==> src/rtl/coil_hbridge_driver.sv <==
// ---------------------------------------------------------------------------
// coil_hbridge_driver
//
// Drives the four gates of a coil H-bridge from a decoded 4-bit amplitude and
// a current-direction flag. Provides 15-step PWM on the active high-side gate,
// a fixed all-off dead time on every polarity change, and a watchdog that
// latches a fault when a drive phase lasts too long.
//
// Ports:
//   CLK_IN            system clock
//   rst               synchronous, active-high reset
//   enable            bridge enable
//   positive_current  requested phase: 1 = A-high/B-low, 0 = B-high/A-low
//   amplitude[3:0]    duty request, 0..15 (duty = amplitude/15)
//   HA, LA            leg A high-side / low-side gate
//   HB, LB            leg B high-side / low-side gate
//   fault             sticky watchdog fault, cleared by dropping enable
//   state_dbg[2:0]    current state encoding
//
// Every gate is a register loaded from a decode of the next state. Each drive
// state asserts exactly one low-side gate and can only ever assert the
// high-side gate of the opposite leg, so no state can produce shoot-through.
// ---------------------------------------------------------------------------
module coil_hbridge_driver #(
    parameter int PRESCALE  = 4,       // CLK_IN cycles per PWM tick
    parameter int DEAD_TIME = 8,       // all-off cycles between drive phases
    parameter int WATCHDOG  = 100000   // max cycles in one drive phase
) (
    input  logic       CLK_IN,
    input  logic       rst,
    input  logic       enable,
    input  logic       positive_current,
    input  logic [3:0] amplitude,
    output logic       HA,
    output logic       LA,
    output logic       HB,
    output logic       LB,
    output logic       fault,
    output logic [2:0] state_dbg
);

    localparam int WD_W   = $clog2(WATCHDOG);
    localparam int DEAD_W = $clog2(DEAD_TIME + 1);
    localparam int PS_W   = $clog2(PRESCALE + 1);

    localparam logic [WD_W-1:0]   WD_LAST   = WD_W'(WATCHDOG - 1);
    localparam logic [DEAD_W-1:0] DEAD_LAST = DEAD_W'(DEAD_TIME - 1);
    localparam logic [PS_W-1:0]   PS_LAST   = PS_W'(PRESCALE - 1);
    localparam logic [3:0]        PWM_LAST  = 4'd14;

    typedef enum logic [2:0] {
        OFF     = 3'd0,
        DEAD    = 3'd1,
        DRV_POS = 3'd2,
        DRV_NEG = 3'd3,
        FAULT   = 3'd4
    } state_t;

    state_t            state,    state_nxt;
    logic              tgt_pol,  tgt_nxt;
    logic [DEAD_W-1:0] dead_cnt, dead_nxt;
    logic [WD_W-1:0]   wd_cnt,   wd_nxt;
    logic [PS_W-1:0]   ps_cnt,   ps_nxt;
    logic [3:0]        pwm_cnt,  pwm_nxt;
    logic [3:0]        amp_q,    amp_nxt;
    logic              pwm_on_nxt;
    logic [3:0]        gates_nxt;   // {HA, LA, HB, LB}

    // ------------------------------------------------------------------
    // State and datapath registers
    // ------------------------------------------------------------------
    // NOTE: sequential state uses non-blocking assignments so every register
    // samples the values from before the edge, independent of statement order.
    always_ff @(posedge CLK_IN) begin
        if (rst) begin
            state          <= OFF;
            tgt_pol        <= 1'b1;
            dead_cnt       <= '0;
            wd_cnt         <= '0;
            ps_cnt         <= '0;
            pwm_cnt        <= '0;
            amp_q          <= '0;
            {HA, LA, HB, LB} <= 4'b0000;
            fault          <= 1'b0;
        end else begin
            state          <= state_nxt;
            tgt_pol        <= tgt_nxt;
            dead_cnt       <= dead_nxt;
            wd_cnt         <= wd_nxt;
            ps_cnt         <= ps_nxt;
            pwm_cnt        <= pwm_nxt;
            amp_q          <= amp_nxt;
            {HA, LA, HB, LB} <= gates_nxt;
            fault          <= (state_nxt == FAULT);
        end
    end

    // ------------------------------------------------------------------
    // Next-state and counter logic
    // ------------------------------------------------------------------
    // NOTE: every signal assigned here gets a default first, so no path
    // through the case statement can leave one unassigned and infer a latch.
    always_comb begin
        state_nxt = state;
        tgt_nxt   = tgt_pol;
        dead_nxt  = dead_cnt;
        wd_nxt    = wd_cnt;
        ps_nxt    = ps_cnt;
        pwm_nxt   = pwm_cnt;
        amp_nxt   = amp_q;

        case (state)
            OFF: begin
                dead_nxt = '0;
                if (enable) begin
                    state_nxt = DEAD;
                    tgt_nxt   = positive_current;
                end
            end

            DEAD: begin
                if (!enable) begin
                    state_nxt = OFF;
                end else if (dead_cnt == DEAD_LAST) begin
                    // Start the new phase on a clean PWM period.
                    amp_nxt   = amplitude;
                    pwm_nxt   = '0;
                    ps_nxt    = '0;
                    wd_nxt    = '0;
                    dead_nxt  = '0;
                    state_nxt = tgt_pol ? DRV_POS : DRV_NEG;
                end else begin
                    dead_nxt = dead_cnt + 1'b1;
                end
            end

            DRV_POS, DRV_NEG: begin
                // PWM runs only while driving; amplitude is resampled at the
                // period wrap so a mid-period change never truncates a pulse.
                if (ps_cnt == PS_LAST) begin
                    ps_nxt = '0;
                    if (pwm_cnt == PWM_LAST) begin
                        pwm_nxt = '0;
                        amp_nxt = amplitude;
                    end else begin
                        pwm_nxt = pwm_cnt + 1'b1;
                    end
                end else begin
                    ps_nxt = ps_cnt + 1'b1;
                end

                if (!enable) begin
                    state_nxt = OFF;
                end else if (wd_cnt == WD_LAST) begin
                    state_nxt = FAULT;
                end else if (positive_current != (state == DRV_POS)) begin
                    state_nxt = DEAD;
                    tgt_nxt   = positive_current;
                    dead_nxt  = '0;
                end else begin
                    wd_nxt = wd_cnt + 1'b1;
                end
            end

            FAULT: begin
                if (!enable) begin
                    state_nxt = OFF;
                end
            end

            default: state_nxt = OFF;
        endcase
    end

    // ------------------------------------------------------------------
    // Gate decode from the next state, so the gate registers change on the
    // same edge as the state register.
    // ------------------------------------------------------------------
    always_comb begin
        pwm_on_nxt = (pwm_nxt < amp_nxt);
        case (state_nxt)
            DRV_POS: gates_nxt = {pwm_on_nxt, 1'b0, 1'b0, 1'b1};
            DRV_NEG: gates_nxt = {1'b0, 1'b1, pwm_on_nxt, 1'b0};
            default: gates_nxt = 4'b0000;
        endcase
    end

    assign state_dbg = state;

endmodule

==> config.mk <==
export PLATFORM = asap7
export DESIGN_NAME = coil_hbridge_driver
export DESIGN_NICKNAME = d
export VERILOG_FILES = /design/src/rtl/coil_hbridge_driver.sv
export SDC_FILE = /design/constraint.sdc
export NUM_CORES = 1
export LEC_CHECK = 0
export BUFFER_PORTS_ARGS = -buffer_cell BUFx2_ASAP7_75t_R
export CORE_ASPECT_RATIO = 1.1
export CORE_MARGIN = 1
export CORE_UTILIZATION = 23
export CORNER = TC
export DETAILED_ROUTE_END_ITERATION = 6
export HOLD_SLACK_MARGIN = 2.0
export PLACE_DENSITY = 0.39
export SETUP_SLACK_MARGIN = 40.0
export SYNTH_ARGS = -nofsm -noshare
export SYNTH_HDL_FRONTEND = slang
export SYNTH_SLANG_ARGS = --single-unit
==> constraint.sdc <==
# times in ps, capacitances in fF
create_clock -name CLK_IN -period 370 [get_ports CLK_IN]
set_input_delay 18.5 -clock CLK_IN [delete_from_list [all_inputs] [get_ports CLK_IN]]
set_output_delay 18.5 -clock CLK_IN [all_outputs]
set_load 3 [all_outputs]
==> results of run 1 <==
## layout make-up
cell class              count  area (sq um)  area share (%)
multi-input cells         167          17.2            45.2
well taps                  90          2.62            6.91
repair buffers             51          4.17            11.0
flip-flops and latches     40          11.7            30.7
clock buffers               8         0.773            2.03
inverters                  35          1.56            4.11
## per-layer routing
metal	part of all wire (%)	routed length (um)	up-vias	global-route usage, %
M3	48	322	67	8.63
M1	-	-	966	-
M5	2.3	15	0	1.76
M4	4.1	27	10	1.25
M6	0	0	0	0
M7	0	0	-	0
M2	45	299	1248	10.3
## what timing repair did
item | 4_1_cts | 5_1_grt
pin swaps | 3 | 9
resized for setup | 1 | 1
setup endpoints to repair | 8 | 13
gates cloned | 0 | 0
endpoints found under the hold margin | 13 | 0
hold buffers | 5 | 0
setup buffers | 6 | 14
## worst register-to-register path, stage by stage, from the launching register on
cell and delay, ps:
DFFHQNx1 69, INVx1 28, AND2x2 35, AO21x1 41
OA211x2 47, OA211x2 40, OA222x2 34, OA21x2 24
## cell families after synthesis
logic type	synth area share, %
AOI/OAI and AO/OA	23.2
xor gates and xnor gates	3.07
buffers and inverters	7.92
DFF	37.3
and+or+nand+nor	28.6
## power groups by stage
stage               Clock, mW  Sequential, mW  Combinational, mW
floorplan                   0           0.133            0.00831
global placement            0           0.134             0.0112
detailed placement          0           0.134             0.0111
CTS                    0.0808           0.128             0.0120
global route           0.0851           0.128             0.0128
finish                 0.0770           0.128             0.0121
## how the worst min path moves through the flow
stage	from	endpoint	slack (ps)
finish	enable	fault	7
global placement	rst	dead_cnt[1]	57
CTS	enable	fault	4
floorplan	rst	wd_cnt[14]	35
global route	enable	fault	4
detailed placement	rst	dead_cnt[1]	57
## through the flow
stage / area [sq um] / utilization (%) / setup WS (ps)
6_report: 38.0 / 28.2 / 47.9
5_1_grt: 38.0 / 28.2 / 38.4
4_1_cts: 36.7 / 27.3 / 41.2
3_5_place_dp: 35.1 / 26.1 / 26.0
3_3_place_gp: 35.1 / 26.1 / 29.4
2_1_floorplan: 31.3 / - / 20.9
## sequential cells by signal, summed over array words and instances (netlist names)
signal / cells
wd_cnt: 17
amp_q: 4
dead_cnt: 4
pwm_cnt: 4
ps_cnt: 3
state_dbg: 2
HA: 1
HB: 1
LA: 1
LB: 1
fault: 1
tgt_pol: 1
## cell usage after synthesis (4+ instances only)
cell	count
AND2x2	21
AND3x1	17
AND4x1	4
AO21x1	18
BUFx2	9
DFFHQNx1	40
INVx1	34
NAND2x1	8
NOR2x1	11
OA211x2	10
OA21x2	15
OAI21x1	8
OR2x2	6
OR3x1	16
OR4x1	7
OR5x1	4
XOR2x2	4
==> impl_metrics.tcl, run 1 <==
set metrics [dict create \
    outcome "complete, no violations" \
    fp.dieW_um 13.1 \
    final_cell_mix "39 x DFFHQNx1, 34 x INVx1, 31 x BUFx3, 22 x BUFx2, 21 x AND2x2" \
    min_period_over_period_pct 87.1 \
    synth.distinct_cells 31 \
    path_depth 7 \
    cp_slowest_cell "DFFHQNx1" \
    grt_pass1_wl_mm 1.05 \
    synth.ff_latch_count 40 \
    num_rows 45 \
    htreeDepth 2 \
    clk_latency_ps 58 \
    p_switching_mw 0.0494 \
    p_int_mw 0.168 \
    yosysWarnings 1 \
    grt_overflow 0 \
    drt-total-wl_um 664 \
    p_total_mw 0.217 \
    maxSlewViolCount 0 \
    final_common_cell "DFFHQNx1" \
    antenna_left 0 \
    worstHoldPathType "in -> reg" \
    p_seq_share_pct 59.0 \
    fin_crit_ps 322 \
    crit_chain "INVx1 > AND2x2 > AO21x1 > OA211x2 > OA211x2 > OA222x2 > OA21x2" \
    gp_congestion 0.497 \
    timing.rr.end "HB" \
    crit_path_start "state_dbg[1]" \
    viasPerCell 5.86 \
    combinationalPowerShare_pct 5.6 \
    cts_tree "built" \
    drt_first_pass_iters 4 \
    port_buffers 15 \
    start_kind "flip-flop" \
    clk_pin_slew_worst_paths_ps 24 \
    grt_usage_pct 4.51 \
    grt_pass1_vias 2085 \
    p_clk_share_pct 35.5 \
    reg2reg_slack_ps 48 \
    synth_area_per_cell_sq_um 0.123 \
    postSynthCellCount 254 \
    powerDensity_nw_per_um2 5720 \
    dp_hpwl_um 471 \
    n_antenna_cell 0 \
    setup-tns-final_ps 0 \
    yosysTopAreaCellShare_pct 37.3 \
    hold_viol 0 \
    r2r_cells 7 \
    drtIter0Drc 64 \
    max_freq_mhz 3100 \
    nets 308 \
    synth_nets 262 \
    async_flop_share_pct 0 \
    synth_top_cell_by_area "DFFHQNx1" \
    drive_above_1_share_pct 40.9 \
    wl_per_cell_um 1.70 \
    numCtsBuffers 5 \
    synth_area_leaders "DFFHQNx1 37%, AND2x2 5.9%, AO21x1 5.0%" \
    max_stage_delay_ps 69 \
    timing.rr.start "state_dbg[1]" \
    fin_worst_skew_ps 3.37 \
    final_cells 391 \
    synth_area_sq_um 31.3 \
    crit_top_cell "OA211x2" \
    drc 0 \
    cts_buffer_depth 2 \
    die_h_um 14.2 \
    crit_buf_inv 1 \
    path_max_fanout 5 \
    critical_path_required_ps 424 \
    ys_seq_area_share_pct 37.3 \
    synth_ff_type "DFFHQNx1" \
    syn2layout_area_growth_pct 21.3 \
    crit_type "reg -> reg" \
    cts-root-buf "BUFx4" \
    min_delay_path_depth 3 \
    placed_cells 358 \
    setup.worst_path.end "HB" \
    dieArea_sq_um 187 \
    core_area_sq_um 135 \
    ir_drop_mv 2.17 \
    grt_setup_unrepaired "yes" \
    worst_pin_slew_ps 64.6 \
    num_io_pins 16 \
    slew_headroom_pct 79.8 \
    cp_top_family "compound AO/OA/AOI/OAI gates" \
    max_cap_viol_count 0 \
    whs_ps 7.33 \
    switching_share_pct 22.7 \
    worst_ep_arrival_time_ps 376 \
    cts.sink_count 40 \
    endpoint_kind "flip-flop" \
    initial_core_util_pct 23.3 \
    p_leak_nw 37.8 \
    nFillCells 613 \
    grt_max_degree 16 \
    vias 2291 \
    setup_viol 0 \
]
No activity file was read; power rests on OpenSTA's default activity.
==> run 2, diff against run 1 <==
==> constraint.sdc (replaced) <==
# times in ps, capacitances in fF
create_clock -name CLK_IN -period 300 [get_ports CLK_IN]
set_input_delay 15 -clock CLK_IN [delete_from_list [all_inputs] [get_ports CLK_IN]]
set_output_delay 15 -clock CLK_IN [all_outputs]
set_load 3 [all_outputs]
==> run 2 against run 1 <==
  * The flow now finishes with violations (negative setup slack)
  * Maximum frequency grew 0.20%
  * Sequential share of layout area shrank 3.8 points
  * Sequential power grew 23%
  * Clock-buffer cell count shrank 1
  * Setup slack lost 69 ps
  * Core utilization grew 4.0 points
  * Critical path type unchanged
  * Largest cell class unchanged
  * Largest power group unchanged
==> impl_metrics.tcl, run 2 (synthesized netlist as in run 1, its figures left out) <==
set metrics [dict create \
    vias 2499 \
    nets 359 \
    antenna_left 0 \
    p_switching_mw 0.0668 \
    fin_worst_skew_ps 4.12 \
    final_cell_mix "72 x BUFx3, 40 x DFFHQNx1, 31 x INVx1, 21 x BUFx2" \
    grt_overflow 0 \
    final_cells 442 \
    holdPathEnd "tgt_pol" \
    syn2layout_area_growth_pct 38.5 \
    cts_buffer_depth 2 \
    numCtsBuffers 5 \
    worstHoldPathType "in -> reg" \
    maxSlewViolCount 0 \
    drive_above_1_share_pct 50.9 \
    place_ws_ps -30.4 \
    worst_pin_slew_ps 54.0 \
    worst_ep_arrival_time_ps 377 \
    dieArea_sq_um 187 \
    cts.sink_count 40 \
    fp.dieW_um 13.1 \
    powerDensity_nw_per_um2 6380 \
    outcome "finished with violations" \
    setup_viol 16 \
    largest_register_ffs 17 \
    critical_path_required_ps 356 \
    min_delay_path_depth 3 \
    whs_ps 9.91 \
    grt_pass1_vias 2325 \
    hold_viol 0 \
    drt-total-wl_um 729 \
    switching_share_pct 24.2 \
    port_buffers 15 \
    gp_congestion 0.516 \
    viasPerCell 5.65 \
    nFillCells 673 \
    final_common_cell "BUFx3" \
    timing.rr.end "HA" \
    ir_drop_mv 3.13 \
    cts_tree "built" \
    clk_latency_ps 58 \
    core_area_sq_um 135 \
    p_clk_share_pct 36.5 \
    htreeDepth 2 \
    p_total_mw 0.277 \
    clk_pin_slew_worst_paths_ps 26 \
    drt_first_pass_iters 2 \
    slew_headroom_pct 83.1 \
    crit_type "reg -> reg" \
    initial_core_util_pct 23.3 \
    min_period_over_period_pct 107 \
    num_io_pins 16 \
    path_max_fanout 6 \
    hp-start "positive_current" \
    grt_max_degree 15 \
    max_cap_viol_count 0 \
    largest-register "wd_cnt" \
    layout_setup_ws_ps -21.4 \
    final_core_util_pct 32.2 \
    combinationalPowerShare_pct 6.5 \
    grt_usage_pct 4.91 \
    n_antenna_cell 0 \
    drtIter0Drc 32 \
    num_rows 45 \
    endpoint_kind "flip-flop" \
    drc 0 \
    die_h_um 14.2 \
    grt_setup_unrepaired "yes" \
    fin_crit_ps 321 \
    timing.rr.start "fault" \
    max_freq_mhz 3110 \
    start_kind "flip-flop" \
    p_seq_share_pct 57.0 \
    failed_checks "negative setup slack" \
    wl_per_cell_um 1.65 \
    dp_hpwl_um 523 \
    grt_pass1_wl_mm 1.13 \
    p_int_mw 0.210 \
    placed_cells 410 \
    cts-root-buf "BUFx4" \
    p_leak_nw 50.2 \
    r2r_cells 7 \
    reg2reg_slack_ps -21 \
]
==> run 2: changes by cell type in the layout (fill, tap and decap cells not counted), moves of 2 or more <==
| cell | previous run | this run |
|---|---|---|
| AO21x1 | 18 | 16 |
| INVx1 | 34 | 31 |
| BUFx6f | 0 | 8 |
| AND2x4 | 0 | 4 |
| AND2x2 | 21 | 17 |
| INVx3 | 1 | 3 |
| AO21x2 | 0 | 2 |
| INVx2 | 0 | 2 |
| BUFx3 | 31 | 72 |
==> run 2: power by group through the flow <==
stage | logic [mW] | registers (mW) | clock network [mW]
finish | 0.0181 | 0.158 | 0.101
global route | 0.0192 | 0.158 | 0.109
CTS | 0.0184 | 0.158 | 0.104
detailed placement | 0.0162 | 0.165 | 0
global placement | 0.0162 | 0.165 | 0
floorplan | 0.0104 | 0.164 | 0
==> run 2: worst max-delay path: stages (launching register included) <==
cell and delay (ps):
DFFHQNx1 74, NAND3x1 18, OR5x1 62, OA211x2 45, AO21x1 24, OA211x2 36, OA222x2 34, OA21x2 24
==> run 2: final cells by class <==
class / instances / area [sq um] / share of cell area [%]
Clock inverter: 1 / 0.0729 / 0.168
Clock buffer: 7 / 0.744 / 1.71
Sequential cell: 40 / 11.7 / 26.9
Inverter: 35 / 1.62 / 3.73
Multi-Input combinational cell: 168 / 17.6 / 40.7
Tap cell: 90 / 2.62 / 6.05
Timing Repair Buffer: 101 / 9.00 / 20.7
==> run 2: how the worst max path moves through the flow <==
stage	startpoint	end
final	fault	HA
after global routing	fault	HA
after CTS	wd_cnt[1]	dead_cnt[1]
after detailed placement	wd_cnt[0]	dead_cnt[1]
after global placement	wd_cnt[0]	wd_cnt[11]
after floorplan	wd_cnt[0]	wd_cnt[16]
==> run 2: timing repair <==
item                                   CTS  global route
hold buffers                             6             0
endpoints found under the hold margin   12             0
setup endpoints to repair               33            34
gates cloned                             0             1
resized for setup                        7             9
pin swaps                               13            19
setup buffers                            7            10
==> run 2: per-stage QoR <==
step / area [sq um] / setup TNS [ps]
2_1_floorplan: 31.6 / -342
3_3_place_gp: 39.8 / -448
3_5_place_dp: 39.8 / -438
4_1_cts: 42.0 / -368
5_1_grt: 43.4 / -366
6_report: 43.4 / -193
==> run 2: per-layer routing <==
metal	wire length, um	GRT usage, %	up-vias
M1	-	-	1070
M2	313	10.4	1359
M3	375	10.2	52
M4	22	1.50	18
M5	18	1.59	0
M6	0	0	0
M7	0	0	-
==> run 3, diff against run 2 <==
--- a/config.mk
+++ b/config.mk
@@ -10,10 +10,12 @@
 export CORE_MARGIN = 1
 export CORE_UTILIZATION = 23
 export CORNER = TC
+export CTS_CLUSTER_SIZE = 40
 export DETAILED_ROUTE_END_ITERATION = 6
 export HOLD_SLACK_MARGIN = 2.0
 export PLACE_DENSITY = 0.39
 export SETUP_SLACK_MARGIN = 40.0
+export SKIP_CTS_REPAIR_TIMING = 1
 export SYNTH_ARGS = -nofsm -noshare
 export SYNTH_HDL_FRONTEND = slang
 export SYNTH_SLANG_ARGS = --single-unit
==> run 3 against run 2 <==
  * The run still ends with negative setup slack unresolved
  * Flip-flop and latch count stayed put
  * Maximum frequency shrank 1.2%
  * Register-to-register slack got worse by 4 ps
  * Sequential power barely moved
==> impl_metrics.tcl, run 3 (synthesized netlist as in run 1, its figures left out) <==
set metrics [dict create \
    largest_register_ffs 17 \
    cts_buffer_depth 2 \
    ir_drop_mv 3.15 \
    setup_viol 21 \
    worst_ep_arrival_time_ps 372 \
    setup-tns-final_ps -303 \
    htreeDepth 2 \
    m4_usage_pct 1.52 \
    drive_above_1_share_pct 50.0 \
    worstHoldPathType "in -> reg" \
    drt_first_pass_iters 2 \
    max_cap_viol_count 0 \
    path_max_fanout 5 \
    top_usage_layer "M2" \
    drt-total-wl_um 707 \
    failed_checks "negative setup slack" \
    grt_use_m3_pct 9.67 \
    final_common_cell "BUFx3" \
    dp_hpwl_um 523 \
    antenna_left 0 \
    grt_max_degree 15 \
    initial_core_util_pct 23.3 \
    placed_cells 410 \
    grt_overflow 0 \
    clk_pin_slew_worst_paths_ps 26 \
    crit_type "reg -> reg" \
    clk_latency_ps 59 \
    cts-root-buf "BUFx4" \
    outcome "finished with violations" \
    grt_usage_pct 4.73 \
    max_stage_delay_ps 68 \
    final_area_sq_um 42.3 \
    worst_pin_slew_ps 53.5 \
    fin_worst_skew_ps 4.51 \
    wl_per_cell_um 1.64 \
    powerDensity_nw_per_um2 6530 \
    cp_top_family "simple AND/OR/NAND/NOR gates" \
    numCtsBuffers 5 \
    syn2layout_area_growth_pct 35.0 \
    layout_setup_ws_ps -25.5 \
    max_freq_mhz 3070 \
    hold_viol 0 \
    largest-register "wd_cnt" \
    final_cells 432 \
    vias 2478 \
    place_ws_ps -30.4 \
    cts.sink_count 40 \
    viasPerCell 5.74 \
    fin_crit_ps 325 \
    final_cell_mix "68 x BUFx3, 40 x DFFHQNx1, 31 x INVx1, 21 x BUFx2" \
    nFillCells 654 \
    use_m2_pct 10.1 \
    reg2reg_slack_ps -25 \
    n_antenna_cell 0 \
    drc 0 \
    place_area_sq_um 39.8 \
    drtIter0Drc 36 \
    cp_slowest_cell "DFFHQNx1" \
    grt_pass1_wl_mm 1.09 \
    crit_buf_inv 0 \
    min_period_over_period_pct 108 \
    final_core_util_pct 31.4 \
    critical_path_required_ps 346 \
    gp_congestion 0.516 \
    slew_headroom_pct 83.3 \
    grt_pass1_vias 2241 \
    maxSlewViolCount 0 \
    num_io_pins 16 \
    start_kind "flip-flop" \
    dieArea_sq_um 187 \
    p_leak_nw 47.4 \
    fp.dieW_um 13.1 \
    endpoint_kind "flip-flop" \
    core_area_sq_um 135 \
    port_buffers 15 \
    crit_chain "OR4x1 > OR5x1 > OR3x1 > OA211x2 > OA21x2 > AO21x1 > AOI21x1" \
    num_rows 45 \
    cts_tree "built" \
    die_h_um 14.2 \
    nets 349 \
    grt_setup_unrepaired "yes" \
]
==> run 3: changes by cell type in the layout (fill, tap and decap cells not counted) <==
cell,delta
INVx3,-1
OA21x2,-1
OR5x2,+1
BUFx3,-4
OR5x1,-1
INVx4,+1
NAND2x1,-1
BUFx6f,-5
NAND2x2,+1
==> run 3: final timing paths <==
kind               startpoint  cells past startpoint     endpoint
min reg2reg           tgt_pol                      2      tgt_pol
max                 wd_cnt[0]                      7  dead_cnt[1]
max reg2reg         wd_cnt[0]                      7  dead_cnt[1]
min          positive_current                      3      tgt_pol
==> run 3: per-stage QoR <==
stage / hold slack (ps) / power (mW)
2_1_floorplan: 31.6 / 0.175
3_3_place_gp: 57.0 / 0.181
3_5_place_dp: 57.4 / 0.181
4_1_cts: -10.9 / 0.278
5_1_grt: 7.48 / 0.285
6_report: 9.61 / 0.276
==> run 3: area by class of cell <==
cell class | instances | area, sq um | share of cell area [%]
Timing Repair Buffer | 92 | 7.92 | 18.7
Clock inverter | 1 | 0.0729 | 0.172
Multi-Input combinational cell | 167 | 17.6 | 41.7
Sequential cell | 40 | 11.7 | 27.6
Clock buffer | 7 | 0.744 | 1.76
Inverter | 35 | 1.63 | 3.86
Tap cell | 90 | 2.62 | 6.21
==> run 3: per-layer routing <==
metal / vias to the layer above / wire [um]
M1: 1048 / -
M2: 1348 / 299
M3: 64 / 362
M4: 18 / 26
M5: 0 / 19
M6: 0 / 0
M7: - / 0
==> run 3: worst register-to-register path, stage by stage, from the launching register on <==
cell and delay [ps]:
DFFHQNx1 68, OR4x1 45, OR5x1 54, OR3x1 41
OA211x2 40, OA21x2 31, AO21x1 26, AOI21x1 11
==> run 3: power breakdown <==
part / internal, mW / switching (mW)
clock network: 0.0437 / 0.0567
registers: 0.157 / 0.000459
logic: 0.00883 / 0.00914
